<file path="src/rtl/id_ex_stage_pkg.sv">
`default_nettype none
// ============================================================================
//  Module      : id_ex_stage_pkg
//  Description : Shared widths and the ID/EX stage record used by the
//                pipeline register and its hazard detector.
//  Revision    : 1.0 - initial release
// ============================================================================
package id_ex_stage_pkg;

    localparam int REG_ADDR = 5;   // register address width
    localparam int WORD_W   = 32;  // data word width
    localparam int ALUOP_W  = 4;   // ALU operation code width

    // Everything the stage carries from ID into EX. An all-zero record is
    // a bubble: not valid, no side effects, no forwarding match.
    typedef struct packed {
        logic                valid;
        logic [REG_ADDR-1:0] src1;
        logic [REG_ADDR-1:0] src2;
        logic [REG_ADDR-1:0] dest_reg;
        logic                regwrite;
        logic                memread;
        logic                writemem;
        logic [ALUOP_W-1:0]  aluop;
        logic [WORD_W-1:0]   rs1_data;
        logic [WORD_W-1:0]   rs2_data;
        logic [WORD_W-1:0]   imm;
    } id_ex_t;

endpackage : id_ex_stage_pkg
`default_nettype wire

</file>
<file path="src/rtl/id_ex_stage_hazard_detect.sv">
`default_nettype none
// ============================================================================
//  Module      : hazard_detect
//  Description : Combinational load-use hazard detection between the load
//                sitting in ID/EX and the instruction currently in ID.
//  Revision    : 1.0 - initial release
// ============================================================================
module hazard_detect
    import id_ex_stage_pkg::*;
(
    input  logic                id_valid,
    input  logic [REG_ADDR-1:0] id_src1,
    input  logic [REG_ADDR-1:0] id_src2,
    input  logic                id_writemem,
    input  logic                ex_valid,
    input  logic                ex_memread,
    input  logic [REG_ADDR-1:0] ex_dest_reg,
    output logic                lu
);

    logic src1_match;
    logic src2_match;

    // A store's src2 is its data operand; the mem-to-mem bypass supplies it,
    // so only address (src1) dependencies of a store force a bubble.
    always_comb begin
        src1_match = (ex_dest_reg == id_src1);
        src2_match = (ex_dest_reg == id_src2) && !id_writemem;
        lu         = id_valid && ex_valid && ex_memread &&
                     (ex_dest_reg != '0) && (src1_match || src2_match);
    end

endmodule : hazard_detect
`default_nettype wire

</file>
<file path="src/rtl/id_ex_stage.sv">
`default_nettype none
// ============================================================================
//  Module      : id_ex_stage
//  Description : ID/EX pipeline register with load-use bubble insertion,
//                downstream stall hold, flush, and a saturating counter of
//                inserted load-use bubbles.
//  Revision    : 1.0 - initial release
// ============================================================================
module id_ex_stage
    import id_ex_stage_pkg::*;
#(
    parameter int BUBBLE_CNT_W = 16
) (
    input  logic                    clk,
    input  logic                    rst_n,

    input  logic                    id_valid,
    input  logic [REG_ADDR-1:0]     id_src1,
    input  logic [REG_ADDR-1:0]     id_src2,
    input  logic [REG_ADDR-1:0]     id_dest_reg,
    input  logic                    id_regwrite,
    input  logic                    id_memread,
    input  logic                    id_writemem,
    input  logic [ALUOP_W-1:0]      id_aluop,
    input  logic [WORD_W-1:0]       id_rs1_data,
    input  logic [WORD_W-1:0]       id_rs2_data,
    input  logic [WORD_W-1:0]       id_imm,

    input  logic                    ex_stall,
    input  logic                    flush,

    output logic                    id_ex_valid,
    output logic [REG_ADDR-1:0]     id_ex_src1,
    output logic [REG_ADDR-1:0]     id_ex_src2,
    output logic [REG_ADDR-1:0]     id_ex_dest_reg,
    output logic                    id_ex_regwrite,
    output logic                    id_ex_memread,
    output logic                    id_ex_writemem,
    output logic [ALUOP_W-1:0]      id_ex_aluop,
    output logic [WORD_W-1:0]       id_ex_rs1_data,
    output logic [WORD_W-1:0]       id_ex_rs2_data,
    output logic [WORD_W-1:0]       id_ex_imm,

    output logic                    id_stall,
    output logic [BUBBLE_CNT_W-1:0] bubble_count
);

    id_ex_t                  stage_q;
    id_ex_t                  stage_d;
    id_ex_t                  id_capture;
    logic [BUBBLE_CNT_W-1:0] bubble_count_q;
    logic [BUBBLE_CNT_W-1:0] bubble_count_d;
    logic                    lu;

    hazard_detect u_hazard_detect (
        .id_valid    (id_valid),
        .id_src1     (id_src1),
        .id_src2     (id_src2),
        .id_writemem (id_writemem),
        .ex_valid    (stage_q.valid),
        .ex_memread  (stage_q.memread),
        .ex_dest_reg (stage_q.dest_reg),
        .lu          (lu)
    );

    // Assemble the ID record; side-effect bits are killed for dead slots.
    always_comb begin
        id_capture          = '0;
        id_capture.valid    = id_valid;
        id_capture.src1     = id_src1;
        id_capture.src2     = id_src2;
        id_capture.dest_reg = id_dest_reg;
        id_capture.regwrite = id_regwrite & id_valid;
        id_capture.memread  = id_memread  & id_valid;
        id_capture.writemem = id_writemem & id_valid;
        id_capture.aluop    = id_aluop;
        id_capture.rs1_data = id_rs1_data;
        id_capture.rs2_data = id_rs2_data;
        id_capture.imm      = id_imm;
    end

    // Next stage contents: flush beats stall beats load-use beats capture.
    always_comb begin
        stage_d = stage_q;
        if (flush) begin
            stage_d = '0;
        end else if (ex_stall) begin
            stage_d = stage_q;
        end else if (lu) begin
            stage_d = '0;
        end else begin
            stage_d = id_capture;
        end
    end

    // Count only bubbles that are actually inserted for a load-use hazard.
    always_comb begin
        bubble_count_d = bubble_count_q;
        if (!flush && !ex_stall && lu && (bubble_count_q != '1)) begin
            bubble_count_d = bubble_count_q + BUBBLE_CNT_W'(1);
        end
    end

    // IF/ID hold request; a flush clears IF/ID on its own path.
    always_comb begin
        id_stall = (ex_stall & ~flush) | (lu & ~flush);
    end

    // Pipeline register.
    always_ff @(posedge clk or negedge rst_n) begin
        if (!rst_n) begin
            stage_q <= '0;
        end else begin
            stage_q <= stage_d;
        end
    end

    // Load-use bubble counter.
    always_ff @(posedge clk or negedge rst_n) begin
        if (!rst_n) begin
            bubble_count_q <= '0;
        end else begin
            bubble_count_q <= bubble_count_d;
        end
    end

    // Present the registered record on the flat output ports.
    always_comb begin
        id_ex_valid    = stage_q.valid;
        id_ex_src1     = stage_q.src1;
        id_ex_src2     = stage_q.src2;
        id_ex_dest_reg = stage_q.dest_reg;
        id_ex_regwrite = stage_q.regwrite;
        id_ex_memread  = stage_q.memread;
        id_ex_writemem = stage_q.writemem;
        id_ex_aluop    = stage_q.aluop;
        id_ex_rs1_data = stage_q.rs1_data;
        id_ex_rs2_data = stage_q.rs2_data;
        id_ex_imm      = stage_q.imm;
        bubble_count   = bubble_count_q;
    end

endmodule : id_ex_stage
`default_nettype wire

</file>
<file path="config.mk">
export PLATFORM = asap7
export DESIGN_NAME = id_ex_stage
export DESIGN_NICKNAME = d
export VERILOG_FILES = /design/src/rtl/id_ex_stage_pkg.sv /design/src/rtl/id_ex_stage_hazard_detect.sv /design/src/rtl/id_ex_stage.sv
export SDC_FILE = /design/constraint.sdc
export NUM_CORES = 1
export LEC_CHECK = 0
export BUFFER_PORTS_ARGS = -buffer_cell BUFx2_ASAP7_75t_R
export CAP_MARGIN = 10
export CORE_MARGIN = 1
export CORE_UTILIZATION = 40
export CORNER = WC
export CTS_CLUSTER_SIZE = 40
export DETAILED_ROUTE_END_ITERATION = 8
export GPL_ROUTABILITY_DRIVEN = 0
export GPL_TIMING_DRIVEN = 0
export PLACE_DENSITY = 0.67
export SLEW_MARGIN = 20
export SYNTH_ARGS = -nofsm -noshare
export SYNTH_HDL_FRONTEND = slang
export SYNTH_SLANG_ARGS = --single-unit
</file>
<file path="constraint.sdc">
# times in ps, capacitances in fF
create_clock -name clk -period 530 [get_ports clk]
set_input_delay 106 -clock clk [delete_from_list [all_inputs] [get_ports clk]]
set_output_delay 106 -clock clk [all_outputs]
set_load 10 [all_outputs]
</file>
* Yosys cells after proc, flatten, opt, wreduce, memory -nomap -nowiden *
Index checks and enable logic that the tools add are counted.

operators by class
  add/sub/neg operators = 1
  $mul = 0
  divide/modulo/power cells = 0
  $lt $le $gt $ge = 0
  eq/ne operators = 4
  shift operators = 0
  multiplexer cells = 3
  bitwise operators = 7
  reduce and logical (&&, ||, !) cells = 13

operator list
  kind                   number
  $mux 119               3
  $add 16x1->16 const B  1
  $ne 16x16->1 const B   1
  $eq 5x5->1             2
  $logic_and 1x1->1      8
  $and 1x1->1            5
  $reduce_bool 5->1      1
  $logic_not 1->1        3
  $ne 2x1->1 const B     1
  $logic_or 1x1->1       1
  $not 1->1              1
  $or 1x1->1             1

word-level totals
  bits in registers = 135
  latch bits = 0
  bits in writable memories = 0
  ROM bits = 0
  input port bits = 123
  output and inout bits = 136
  word-level logic and storage cells = 40
  memories = 0

* Longest topological paths before layout *
Gate-level depths: netlist of run 1.

  depth in word-level cells = 7
  gate-level depth with buffers = 9
  gate-level depth less buffers = 6

* Hierarchy *
A second synthesis of run 1 with hierarchy kept.

second synthesis, totals
  cells, all modules = 617
  area total of the unflattened synthesis = 90.994 µm²

by module, submodules not included
  module         instances  cells an instance  area each (µm²)  sequential area each (µm²)
  id_ex_stage    1          601                88.501           51.176
  hazard_detect  1          16                 2.493            0.000

* Worst setup path after synthesis of run 1 *
OpenSTA, ideal clock, no wires.

  path kind = reg-to-output
  start point = reg stage_q (netlist bit id_ex_dest_reg[4])
  end point = out id_stall
  arrival = 454.7 ps
  data required time = 424.0 ps
  slack = -30.7 ps
  cell stages (with the launch flop) = 8
  path buffers = 2
  cell sequence = DFFASRHQNx1 -> XNOR2x1 -> OR5x1 -> OA21x2 -> OR2x2 -> BUFx6f -> BUFx2 -> AOI21x1

on the way
  cells in the longest elaborated chain, start to end = 6
  elaborated cells on any way between the ends = 9
  classes of those cells = 2 x eq/ne; 2 x bitwise; 5 x reduce/logical

ends and longest elaborated chain
  element                   RTL line                         text
  start: declaration        id_ex_stage.sv:48                id_ex_t stage_q;
  start signal: assignment  id_ex_stage.sv:114               stage_q <= stage_d;
  $eq 5x5->1                id_ex_stage_hazard_detect.sv:28  src2_match = (ex_dest_reg == id_src2) && !id_writemem;
  $logic_and 1x1->1         id_ex_stage_hazard_detect.sv:28
  $logic_or 1x1->1          id_ex_stage_hazard_detect.sv:30  (ex_dest_reg != '0) && (src1_match || src2_match);
  $logic_and 1x1->1 *       id_ex_stage_hazard_detect.sv:30
  $and 1x1->1 *             id_ex_stage.sv:106               id_stall = (ex_stall & ~flush) | (lu & ~flush);
  $or 1x1->1 *              id_ex_stage.sv:106
  end: declaration          id_ex_stage.sv:44                output logic id_stall,

Mark *: on every way between the ends. The rest lies on a longest branch, timed or not.

* Worst setup path in the final report of run 1 *
  start point = reg stage_q (netlist bit id_ex_dest_reg[0])
  end point = out id_stall

The elaborated chain is that of the path after synthesis.

==> results of run 1 <==
[layout by cell type, fill, tap and decap left out, drive strengths merged, types with 4 or more instances in the layout]
cell type	netlist	final
INV	137	146
AND4	4	4
AND3	5	5
OR3	7	7
XNOR2	24	24
TIEHI	1	135
NOR2	6	6
OR4	14	14
AO32	119	119
BUF	160	447
DFFASRHQN	135	135
[worst reg2reg max path, stage by stage, from the launching register on]
cell and delay [ps]:
DFFASRHQNx1 107, XNOR2x2 64, OR4x1 61, OA21x2 40
OR2x2 46, BUFx2 59, BUFx12f 44, BUFx4f 37
AO32x1 47, BUFx3 28
[logic make-up after synthesis]
kind of cell	Yosys count	share of synthesized area
flip-flops	135	0.551
AND/OR/NAND/NOR	48	0.0523
other	1	0.000471
AO/OA/AOI/OAI	122	0.153
XOR/XNOR	24	0.0433
buffers and inverters	297	0.200
[routing by layer]
metal  up-vias  track usage  part of all wire
M7           -            0                 0
M2        3845        0.197              0.36
M5           0       0.0356             0.055
M4         151       0.0519              0.13
M3         496        0.170              0.46
M6           0            0                 0
M1        2699            -                 -
[power groups by stage]
stage          Combinational, mW  Clock [mW]  Sequential (mW)
3_3_place_gp               0.128           0            0.179
5_1_grt                    0.136       0.248            0.176
2_1_floorplan             0.0923           0            0.179
4_1_cts                    0.131       0.239            0.176
3_5_place_dp               0.131           0            0.179
6_report                   0.131       0.236            0.175
[layout make-up]
cell class,count,area (um^2)
Fill cell,1298,102
Sequential cell,135,51.2
Multi-Input combinational cell,194,23.1
Timing Repair Buffer,265,20.2
Buffer,159,12.7
Inverter,137,5.99
Tie cell,135,5.90
Clock buffer,23,4.37
Tap cell,112,3.27
Clock inverter,9,0.773
[final timing paths]
kind                              startpoint            endpoint  slack (ps)  cells past startpoint
max in group asynchronous              rst_n      id_ex_writemem         401                      3
min reg2reg                 bubble_count[15]    bubble_count[15]          86                      1
max reg2reg                id_ex_dest_reg[0]  id_ex_rs2_data[25]         -14                      9
min in group clk             id_rs2_data[17]  id_ex_rs2_data[17]          40                      3
max                        id_ex_dest_reg[0]            id_stall        -107                      7
min                                    rst_n  id_ex_rs2_data[21]          10                      2
[through the flow]
stage          power (mW)  setup slack [ps]
6_report            0.542              -107
5_1_grt             0.560              -124
4_1_cts             0.546              -126
3_5_place_dp        0.310             -46.1
3_3_place_gp        0.308             -48.0
2_1_floorplan       0.271             -11.5
[repair_timing]
action	4_1_cts	5_1_grt
gates resized for setup	10	0
endpoints found under the setup margin	1	120
endpoints found under the hold margin	29	0
hold buffers	1	0
cloned	0	0
setup buffers	3	1
pin swaps	6	3
==> results.md, run 1 <==
- Status: finished, violations left
- Failing checks: negative setup slack
- Sw Ratio: 0.341
- Pwr/cell area: 4250 nW/um^2
- Logic pwr share: 0.241
- Final nets: 1,167
- GR Overflow Total: 0
- Post-placement cell count: 1,133
- Setup TNS: -506 ps
- Mapped Cells: 627
- Crit path buf inv count: 2
- CP Max Fanout: 4
- Main synth FF type: DFFASRHQNx1
- Sequential power share: 0.324
- Slew @ Worst Pin: around 110 ps
- Core area: roughly 230 um^2
- DIE WIDTH: around 17 um
- Drt total wl: 2240 um
- Vias: between 7k and 8k
- Area share of the largest cell type after synthesis: 0.551
- Total net switching power: 0.185 mW
- Fin crit share: 1.20
- Detailed Place HPWL: between 1500 and 2000 um
- Post-route setup slack: -107 ps
- CP Capture Type: output pin
- Fmax: 1.57 GHz
- Drt wl/cell: 1.91 um
- Layout area overhead: 37.3%
- Leakage: 1400 nW
- Largest net degree at the start of global routing: 56
- DR pass1 iterations: 4
- Maxcap violations: 0
- RSZ-0062 raised after global routing: yes
- IO buf count: 258
- Crit path cell chain: XNOR2x2 > OR4x1 > OA21x2 > OR2x2 > BUFx12f > AOI21x1 > BUFx6f
- Max_slew headroom: 0.660
- Sequential area share after synthesis: 0.551
- Peak VDD IR: 0.00193 V
- Arr. time, crit path: 531 ps
- Root buffer cell: BUFx4
- M2 WL: 810 um
- DR WL M3: 1020 um
- Slowest-stage cell, CP: DFFASRHQNx1
- Skew-Pair Late Insertion Delay: 123 ps
- CTS Buf Count: 17
- Final setup vio count: 39
- Sink Count: between 100 and 150
- Vias in the first global route: 6,786
- M4 wire len: 284 um
- Util after Layout: 0.556
- Total track usage: 0.0916
- Area contributors post-synth: DFFASRHQNx1, AO32x1, BUFx2, INVx1, BUFx3
- Final Hold Vio Count: 0
- Crit path kind: flop to output pin
- CP max stage delay: approximately 110 ps
- ANT nets after route: 0
- Internal Power: around 0.36 mW
- Vias per cell: 6.15
- Synthesized area per cell: 0.148 um^2
- Cell Area, Placed: roughly 120 um^2
- Seq cells post-synth: 135
- Initial Util: 0.405
- Synth cell count leaders: INVx1, DFFASRHQNx1, BUFx2, AO32x1, BUFx3
- Share of flip-flops with an asynchronous set or reset: 1.00
- Hold Crit Class: input pin to asynchronous set/reset pin
- Final cell count without fillers: between 1k and 1.5k
- CP delay by family, top: flip-flops
- Reg clk slew, reported paths: 24 ps
- Layout Skew: 8.80 ps
- Most frequent cell after synthesis: INVx1
- TritonCTS clock tree: done
- Final instance area: 127 um^2
- Chip Height: 17.2 um
- CP Data Required Time: around 420 ps
- CP startpoint kind: flop
- Share of layout cells above drive strength 1: 0.448
- Drt initial violations: around 180
- Final hold slack: 9.85 ps
- Worst-case clock buffer depth: 2
- Die area: 297 um^2
- DRC: 0
- Area leader, netlist: DFFASRHQNx1
- Global-route wire length before repair: 3490 um
- H-tree Lvls: 4
- Row count: 56
- Post-Syn Area: just over 90 um^2
- Syn. warnings: 1
- ANT cells: 0
- Min Tclk post-route: 637 ps
- IO Pins: about 260
- Clk pwr share: 0.435
- Final Max Slew Viols: 0
- Netlist cell types: 24
(Power assumes the default switching activity.)
==> run 2, diff against run 1 <==
--- a/config.mk
+++ b/config.mk
@@ -15,6 +15,7 @@
 export GPL_ROUTABILITY_DRIVEN = 0
 export GPL_TIMING_DRIVEN = 0
 export PLACE_DENSITY = 0.67
+export RECOVER_POWER = 50
 export SLEW_MARGIN = 20
 export SYNTH_ARGS = -nofsm -noshare
 export SYNTH_HDL_FRONTEND = slang
==> run 2 against run 1 <==
Compared with the run above:
- the run ends with max-slew violations, negative setup slack unresolved
- global-route usage stayed put
- die area stayed put
- sequential share of layout area is 0.26 points higher
- power is 0.37% lower
- clock skew is 0.14 ps lower
- setup slack better by 1.8 ps
- largest cell class unchanged
- sequential cell count stayed put
- highest routed layer unchanged
- combinational power hardly changed
- critical endpoint unchanged
- non-clock buffer count stayed put
- first-iteration DRC count is 0.55% lower
- clock power hardly changed
- register-to-register slack hardly changed
==> results.md, run 2 (synthesis gave the netlist of run 1 again) <==
- Status: finished, violations left
- Failing checks: max-slew violations, negative setup slack
- CP Max Fanout: 4 (unchanged)
- Most frequent cells in the layout: BUFx2, INVx1, DFFASRHQNx1, TIEHIx1, AO32x1
- Reg clk slew, reported paths: 24 ps (about the same)
- Crit path kind: flop to output pin
- Arr. time, crit path: 530 ps (-2 ps)
- CTS Buf Count: 17 (unchanged)
- Initial Util: 0.405 (unchanged)
- Slew @ Worst Pin: 396 ps (+287 ps)
- H-tree Lvls: 4 (unchanged)
- Skew-Pair Late Insertion Delay: 122 ps (about the same)
- Min Tclk post-route: 636 ps (-1.76 ps)
- Final Hold Vio Count: 0 (unchanged)
- Worst-case clock buffer depth: 2 (unchanged)
- Largest net degree at the start of global routing: 56 (unchanged)
- Peak VDD IR: 0.00193 V (-0.11%)
- Most common cell after layout, fill and taps aside: BUFx2
- DIE WIDTH: 17.2 um (unchanged)
- Chip Height: 17.2 um (unchanged)
- Vias per cell: 6.15 (about the same)
- Layout Skew: 8.66 ps (-0.142 ps)
- Max_slew headroom: -0.236 (-0.897)
- Setup TNS: -505 ps (+1.45 ps)
- Final setup vio count: 39 (unchanged)
- Vias: 7,186 (-0.070%)
- TritonCTS clock tree: done
- Drt wl/cell: 1.91 um (about the same)
- Share of layout cells above drive strength 1: 0.448 (unchanged)
- Leakage: 1380 nW (-1.4%)
- Maxcap violations: 0 (unchanged)
- Global-route wire length before repair: 3490 um (unchanged)
- ANT nets after route: 0 (unchanged)
- Row count: 56 (unchanged)
- Hold Crit Class: input pin to asynchronous set/reset pin
- IO Pins: 259 (unchanged)
- Fmax: 1.57 GHz (+0.28%)
- Slowest-stage cell, CP: DFFASRHQNx1
- CP Data Required Time: 424 ps (about the same)
- CP delay by family, top: flip-flops
- RSZ-0062 raised after global routing: yes
- GR Overflow Total: 0 (unchanged)
- Detailed Place HPWL: 1690 um (unchanged)
- Final Max Slew Viols: 108 (+108)
- DRC: 0 (unchanged)
- CP Capture Type: output pin
- IO buf count: 258 (unchanged)
- Post-route setup slack: -106 ps (+1.76 ps)
- Sink Count: 135 (unchanged)
- Fin crit share: 1.20 (-0.00332)
- Vias in the first global route: 6,786 (unchanged)
- Die area: 297 um^2 (unchanged)
- Crit path cell chain: XNOR2x2 > OR4x1 > OA21x2 > OR2x2 > BUFx12f > AOI21x1 > BUFx6f
- CP startpoint kind: flop
- Drt total wl: 2240 um (about the same)
- Final nets: 1,167 (unchanged)
- Pwr/cell area: 4270 nW/um^2 (+0.29%)
- CP max stage delay: 107 ps (about the same)
- Root buffer cell: BUFx4
- ANT cells: 0 (unchanged)
- Total track usage: 0.0916 (unchanged)
- Crit path buf inv count: 2 (unchanged)
- Layout area overhead: 36.4%
- DR pass1 iterations: 4 (unchanged)
- Core area: 229 um^2 (unchanged)
- Place WS: -46.1 ps (unchanged)
- Drt initial violations: 181 (-0.55%)
-- run 2: cell types whose count changed in the layout (fill, tap and decap cells not counted) --
cell / previous run / this run
BUFx2: 375 / 378
BUFx24: 2 / 0
BUFx8: 4 / 3
-- run 2: repair_timing --
item                                   in CTS  in global routing
resized for setup                          10                  0
setup endpoints to repair                   1                120
setup buffers                               3                  1
hold buffers                                1                  0
pin swaps                                   6                  3
endpoints found under the hold margin      29                  0
-- run 2: through the flow --
step           area (um^2)   util  instances  hold slack [ps]  total power [mW]
2_1_floorplan         98.9      -        761             77.8             0.271
3_5_place_dp           122  0.532       1133             85.5             0.310
3_3_place_gp           121  0.527       1131             85.0             0.308
4_1_cts                128  0.556       1169             8.69             0.546
5_1_grt                127  0.552       1169             32.7             0.559
6_report               127  0.552       1169             40.0             0.540
-- run 2: layout make-up --
| cell class | instances | area (um^2) |
|---|---|---|
| clock buffer | 23 | 4.37 |
| buffer | 159 | 12.7 |
| sequential | 135 | 51.2 |
| inverter | 137 | 5.99 |
| tap | 112 | 3.27 |
| multi-input combinational | 194 | 23.1 |
| timing repair buffer | 265 | 19.4 |
| fill | 1304 | 103 |
| tie | 135 | 5.90 |
| clock inverter | 9 | 0.773 |
-- run 2: final timing paths --
kind / start / endpoint / slack [ps] / depth (start not counted)
worst max-delay path: id_ex_dest_reg[0] / id_stall / -106 / 7
worst min-delay path: rst_n / id_ex_rs2_data[17] / 40 / 2
worst max register to register: id_ex_dest_reg[0] / id_ex_rs2_data[20] / -14 / 9
worst min register to register: bubble_count[15] / bubble_count[15] / 86 / 1
max in group asynchronous: rst_n / id_ex_rs1_data[29] / 206 / 3
min in group clk: id_rs2_data[18] / id_ex_rs2_data[18] / 40 / 3
-- run 2: metal layers --
layer	GRT usage	wire length (um)	vias up
M6	0	0	0
M5	0.0356	122	0
M7	0	0	-
M2	0.197	809	3834
M4	0.0519	281	143
M3	0.170	1020	511
M1	-	-	2698
-- run 2: power breakdown --
part	internal, mW	switching [mW]
Sequential	0.171	0.00407
Combinational	0.0444	0.0836
Clock	0.139	0.0967
Total	0.355	0.184
-- run 2: worst reg2reg max path, stage by stage (launching register included) --
cell and delay (ps):
DFFASRHQNx1 107, XNOR2x2 64, OR4x1 60, OA21x2 40, OR2x2 46, BUFx2 60, BUFx12f 45, BUFx4f 35
AO32x1 49, BUFx3 28
==> run 3, diff against run 2 <==
--- a/config.mk
+++ b/config.mk
@@ -16,6 +16,7 @@
 export GPL_TIMING_DRIVEN = 0
 export PLACE_DENSITY = 0.67
 export RECOVER_POWER = 50
+export REMOVE_ABC_BUFFERS = 1
 export SLEW_MARGIN = 20
 export SYNTH_ARGS = -nofsm -noshare
 export SYNTH_HDL_FRONTEND = slang
==> run 3 against run 2 <==
Compared with the run above:
- clock power about the same
- global-route usage down 0.46 points
- fmax up 5.6%
- the flow still finishes with violations (max-slew violations, negative setup slack)
- utilization down 2.7 points
- die area unchanged
- power down 1.4%
==> results.md, run 3 (synthesis gave the netlist of run 1 again) <==
- Die area: 297 um^2 (unchanged)
- Place WS: -52.9 ps (-6.81 ps)
- Global-route wire length before repair: 3320 um (-4.8%)
- Chip Height: 17.2 um (unchanged)
- FF-to-FF setup slack: -39 ps (-25 ps)
- Skew-Pair Late Insertion Delay: 122 ps (about the same)
- DR WL M3: 1020 um (-0.49%)
- Layout Skew: 8.88 ps (+0.222 ps)
- Largest net degree at the start of global routing: 57 (+1.8%)
- Vias per cell: 6.50 (+5.7%)
- Arr. time, crit path: 496 ps (-34 ps)
- DIE WIDTH: 17.2 um (unchanged)
- Min Tclk post-route: 602 ps (-33.7 ps)
- Detailed Place HPWL: 1660 um (-1.8%)
- Sink Count: 135 (unchanged)
- Drt initial violations: 216 (+19%)
- Fmax: 1.66 GHz (+5.6%)
- Final hold slack: 16.6 ps (-23.4 ps)
- Reg clk slew, reported paths: 24 ps (about the same)
- IO buf count: 258 (unchanged)
- Final cell count without fillers: 1,050 (-10%)
- RSZ-0062 raised after global routing: yes
- Drt total wl: 2190 um (-1.9%)
- Leakage: 1250 nW (-9.5%)
- Hold Crit Class: input pin to flop
- M4 wire len: 291 um (+3.6%)
- Most frequent cells in the layout: BUFx2, INVx1, DFFASRHQNx1, TIEHIx1, AO32x1
- Crit path kind: flop to output pin
- CP Max Fanout: 5 (+1)
- DR pass1 iterations: 4 (unchanged)
- Final Max Slew Viols: 57 (-47%)
- Row count: 56 (unchanged)
- Initial Util: 0.405 (unchanged)
- Post-route setup slack: -72.0 ps (+33.7 ps)
- FF+latch area: 51.2 um^2 (unchanged)
- ANT cells: 0 (unchanged)
- Slowest-stage cell, CP: DFFASRHQNx1
- Fill cells: 1,224 (-6.1%)
- Status: finished, violations left
- Peak VDD IR: 0.00231 V (+19%)
- Worst-case clock buffer depth: 2 (unchanged)
- Slew @ Worst Pin: 399 ps (+3.27 ps)
- CP max stage delay: 104 ps (-3 ps)
- Failing checks: max-slew violations, negative setup slack
- CTS Buf Count: 17 (unchanged)
- Final Hold Vio Count: 0 (unchanged)
- M2 WL: 727 um (-10%)
- CP startpoint kind: flop
- Crit path cell chain: XNOR2x2 > OR5x1 > OA21x2 > OR2x6 > AOI21x1 > BUFx6f
- Most common cell after layout, fill and taps aside: BUFx2
- Final setup vio count: 42 (+7.7%)
- Vias in the first global route: 6,399 (-5.7%)
- Core area: 229 um^2 (unchanged)
- Share of layout cells above drive strength 1: 0.378 (-0.0700)
- Layout area overhead: 29.8%
- H-tree Lvls: 4 (unchanged)
- TritonCTS clock tree: done
- Post-placement cell count: 1,004 (-11%)
- CP Capture Type: output pin
- Multi-input logic area: 23.2 um^2 (+0.38%)
- Root buffer cell: BUFx4
- Total track usage: 0.0870 (-0.00460)
- Fin crit share: 1.14 (-0.0636)
- Max_slew headroom: -0.247 (-0.0102)
- Final nets: 1,048 (-10%)
- Maxcap violations: 0 (unchanged)
- CP Data Required Time: 424 ps (about the same)
- IO Pins: 259 (unchanged)
- ANT nets after route: 0 (unchanged)
- Vias: 6,822 (-5.1%)
- DRC: 0 (unchanged)
- Drt wl/cell: 2.09 um (+9.2%)
- Pwr/cell area: 4420 nW/um^2 (+3.6%)
- GR Overflow Total: 0 (unchanged)
run 3: cell types whose count changed in the layout (fill, tap and decap cells not counted), sizes merged:
| cell | change |
|---|---|
| CKINVDC | +3 |
| INV | -2 |
| BUF | -120 |
run 3: layout make-up:
class | count | area share
clock inverter | 10 | 0.0133
multi-input combinational | 194 | 0.192
tap | 112 | 0.0271
sequential | 135 | 0.425
timing repair buffer | 305 | 0.209
tie | 135 | 0.0490
clock buffer | 22 | 0.0351
inverter | 137 | 0.0497
run 3: final timing paths:
path,to,depth (start not counted),startpoint
worst min-delay path,id_ex_rs2_data[10],2,id_rs2_data[10]
worst min register to register,bubble_count[15],1,bubble_count[15]
min in group asynchronous,id_ex_src1[3],2,rst_n
worst max-delay path,id_stall,6,id_ex_dest_reg[0]
max in group asynchronous,id_ex_imm[1],3,rst_n
worst max register to register,id_ex_rs2_data[9],11,id_ex_dest_reg[0]
run 3: worst max-delay path: cells and delay by family (launching register included):
family | cells | cell delay, ps
buffers and inverters | 1 | 38
flip-flops | 1 | 104
AND/OR/NAND/NOR | 2 | 115
XOR/XNOR | 1 | 63
AO/OA/AOI/OAI | 2 | 54
run 3: layer usage:
layer  global-route usage  part of all wire  up-vias
M7                      0                 0        -
M4                 0.0515              0.13      174
M1                      -                 -     2460
M5                 0.0442             0.072        0
M3                  0.161              0.46      547
M2                  0.177              0.33     3641
M6                      0                 0        0
run 3: stage by stage:
step / power [mW] / area, um^2 / util / setup TNS [ps]
6_report: 0.532 / 121 / 0.525 / -1077
5_1_grt: 0.551 / 121 / 0.525 / -1715
3_5_place_dp: 0.298 / 113 / 0.493 / -1401
3_3_place_gp: 0.294 / 108 / 0.472 / -44242
4_1_cts: 0.539 / 120 / 0.521 / -2044
2_1_floorplan: 0.257 / 86.2 / - / -12201
run 3: timing repair:
| action | 4_1_cts | 5_1_grt |
|---|---|---|
| setup buffers | 5 | 4 |
| pin swaps | 4 | 2 |
| gates cloned | 0 | 4 |
| hold buffers | 1 | 0 |
| hold endpoints to repair | 40 | 0 |
| setup endpoints to repair | 32 | 72 |
| gates resized for setup | 4 | 18 |
run 3: report_power, final:
group | leakage [nW] | switching, mW | internal, mW | total [mW]
sequential | 281 | 0.00413 | 0.171 | 0.176
clock | 103 | 0.101 | 0.137 | 0.239
combinational | 866 | 0.0811 | 0.0359 | 0.118
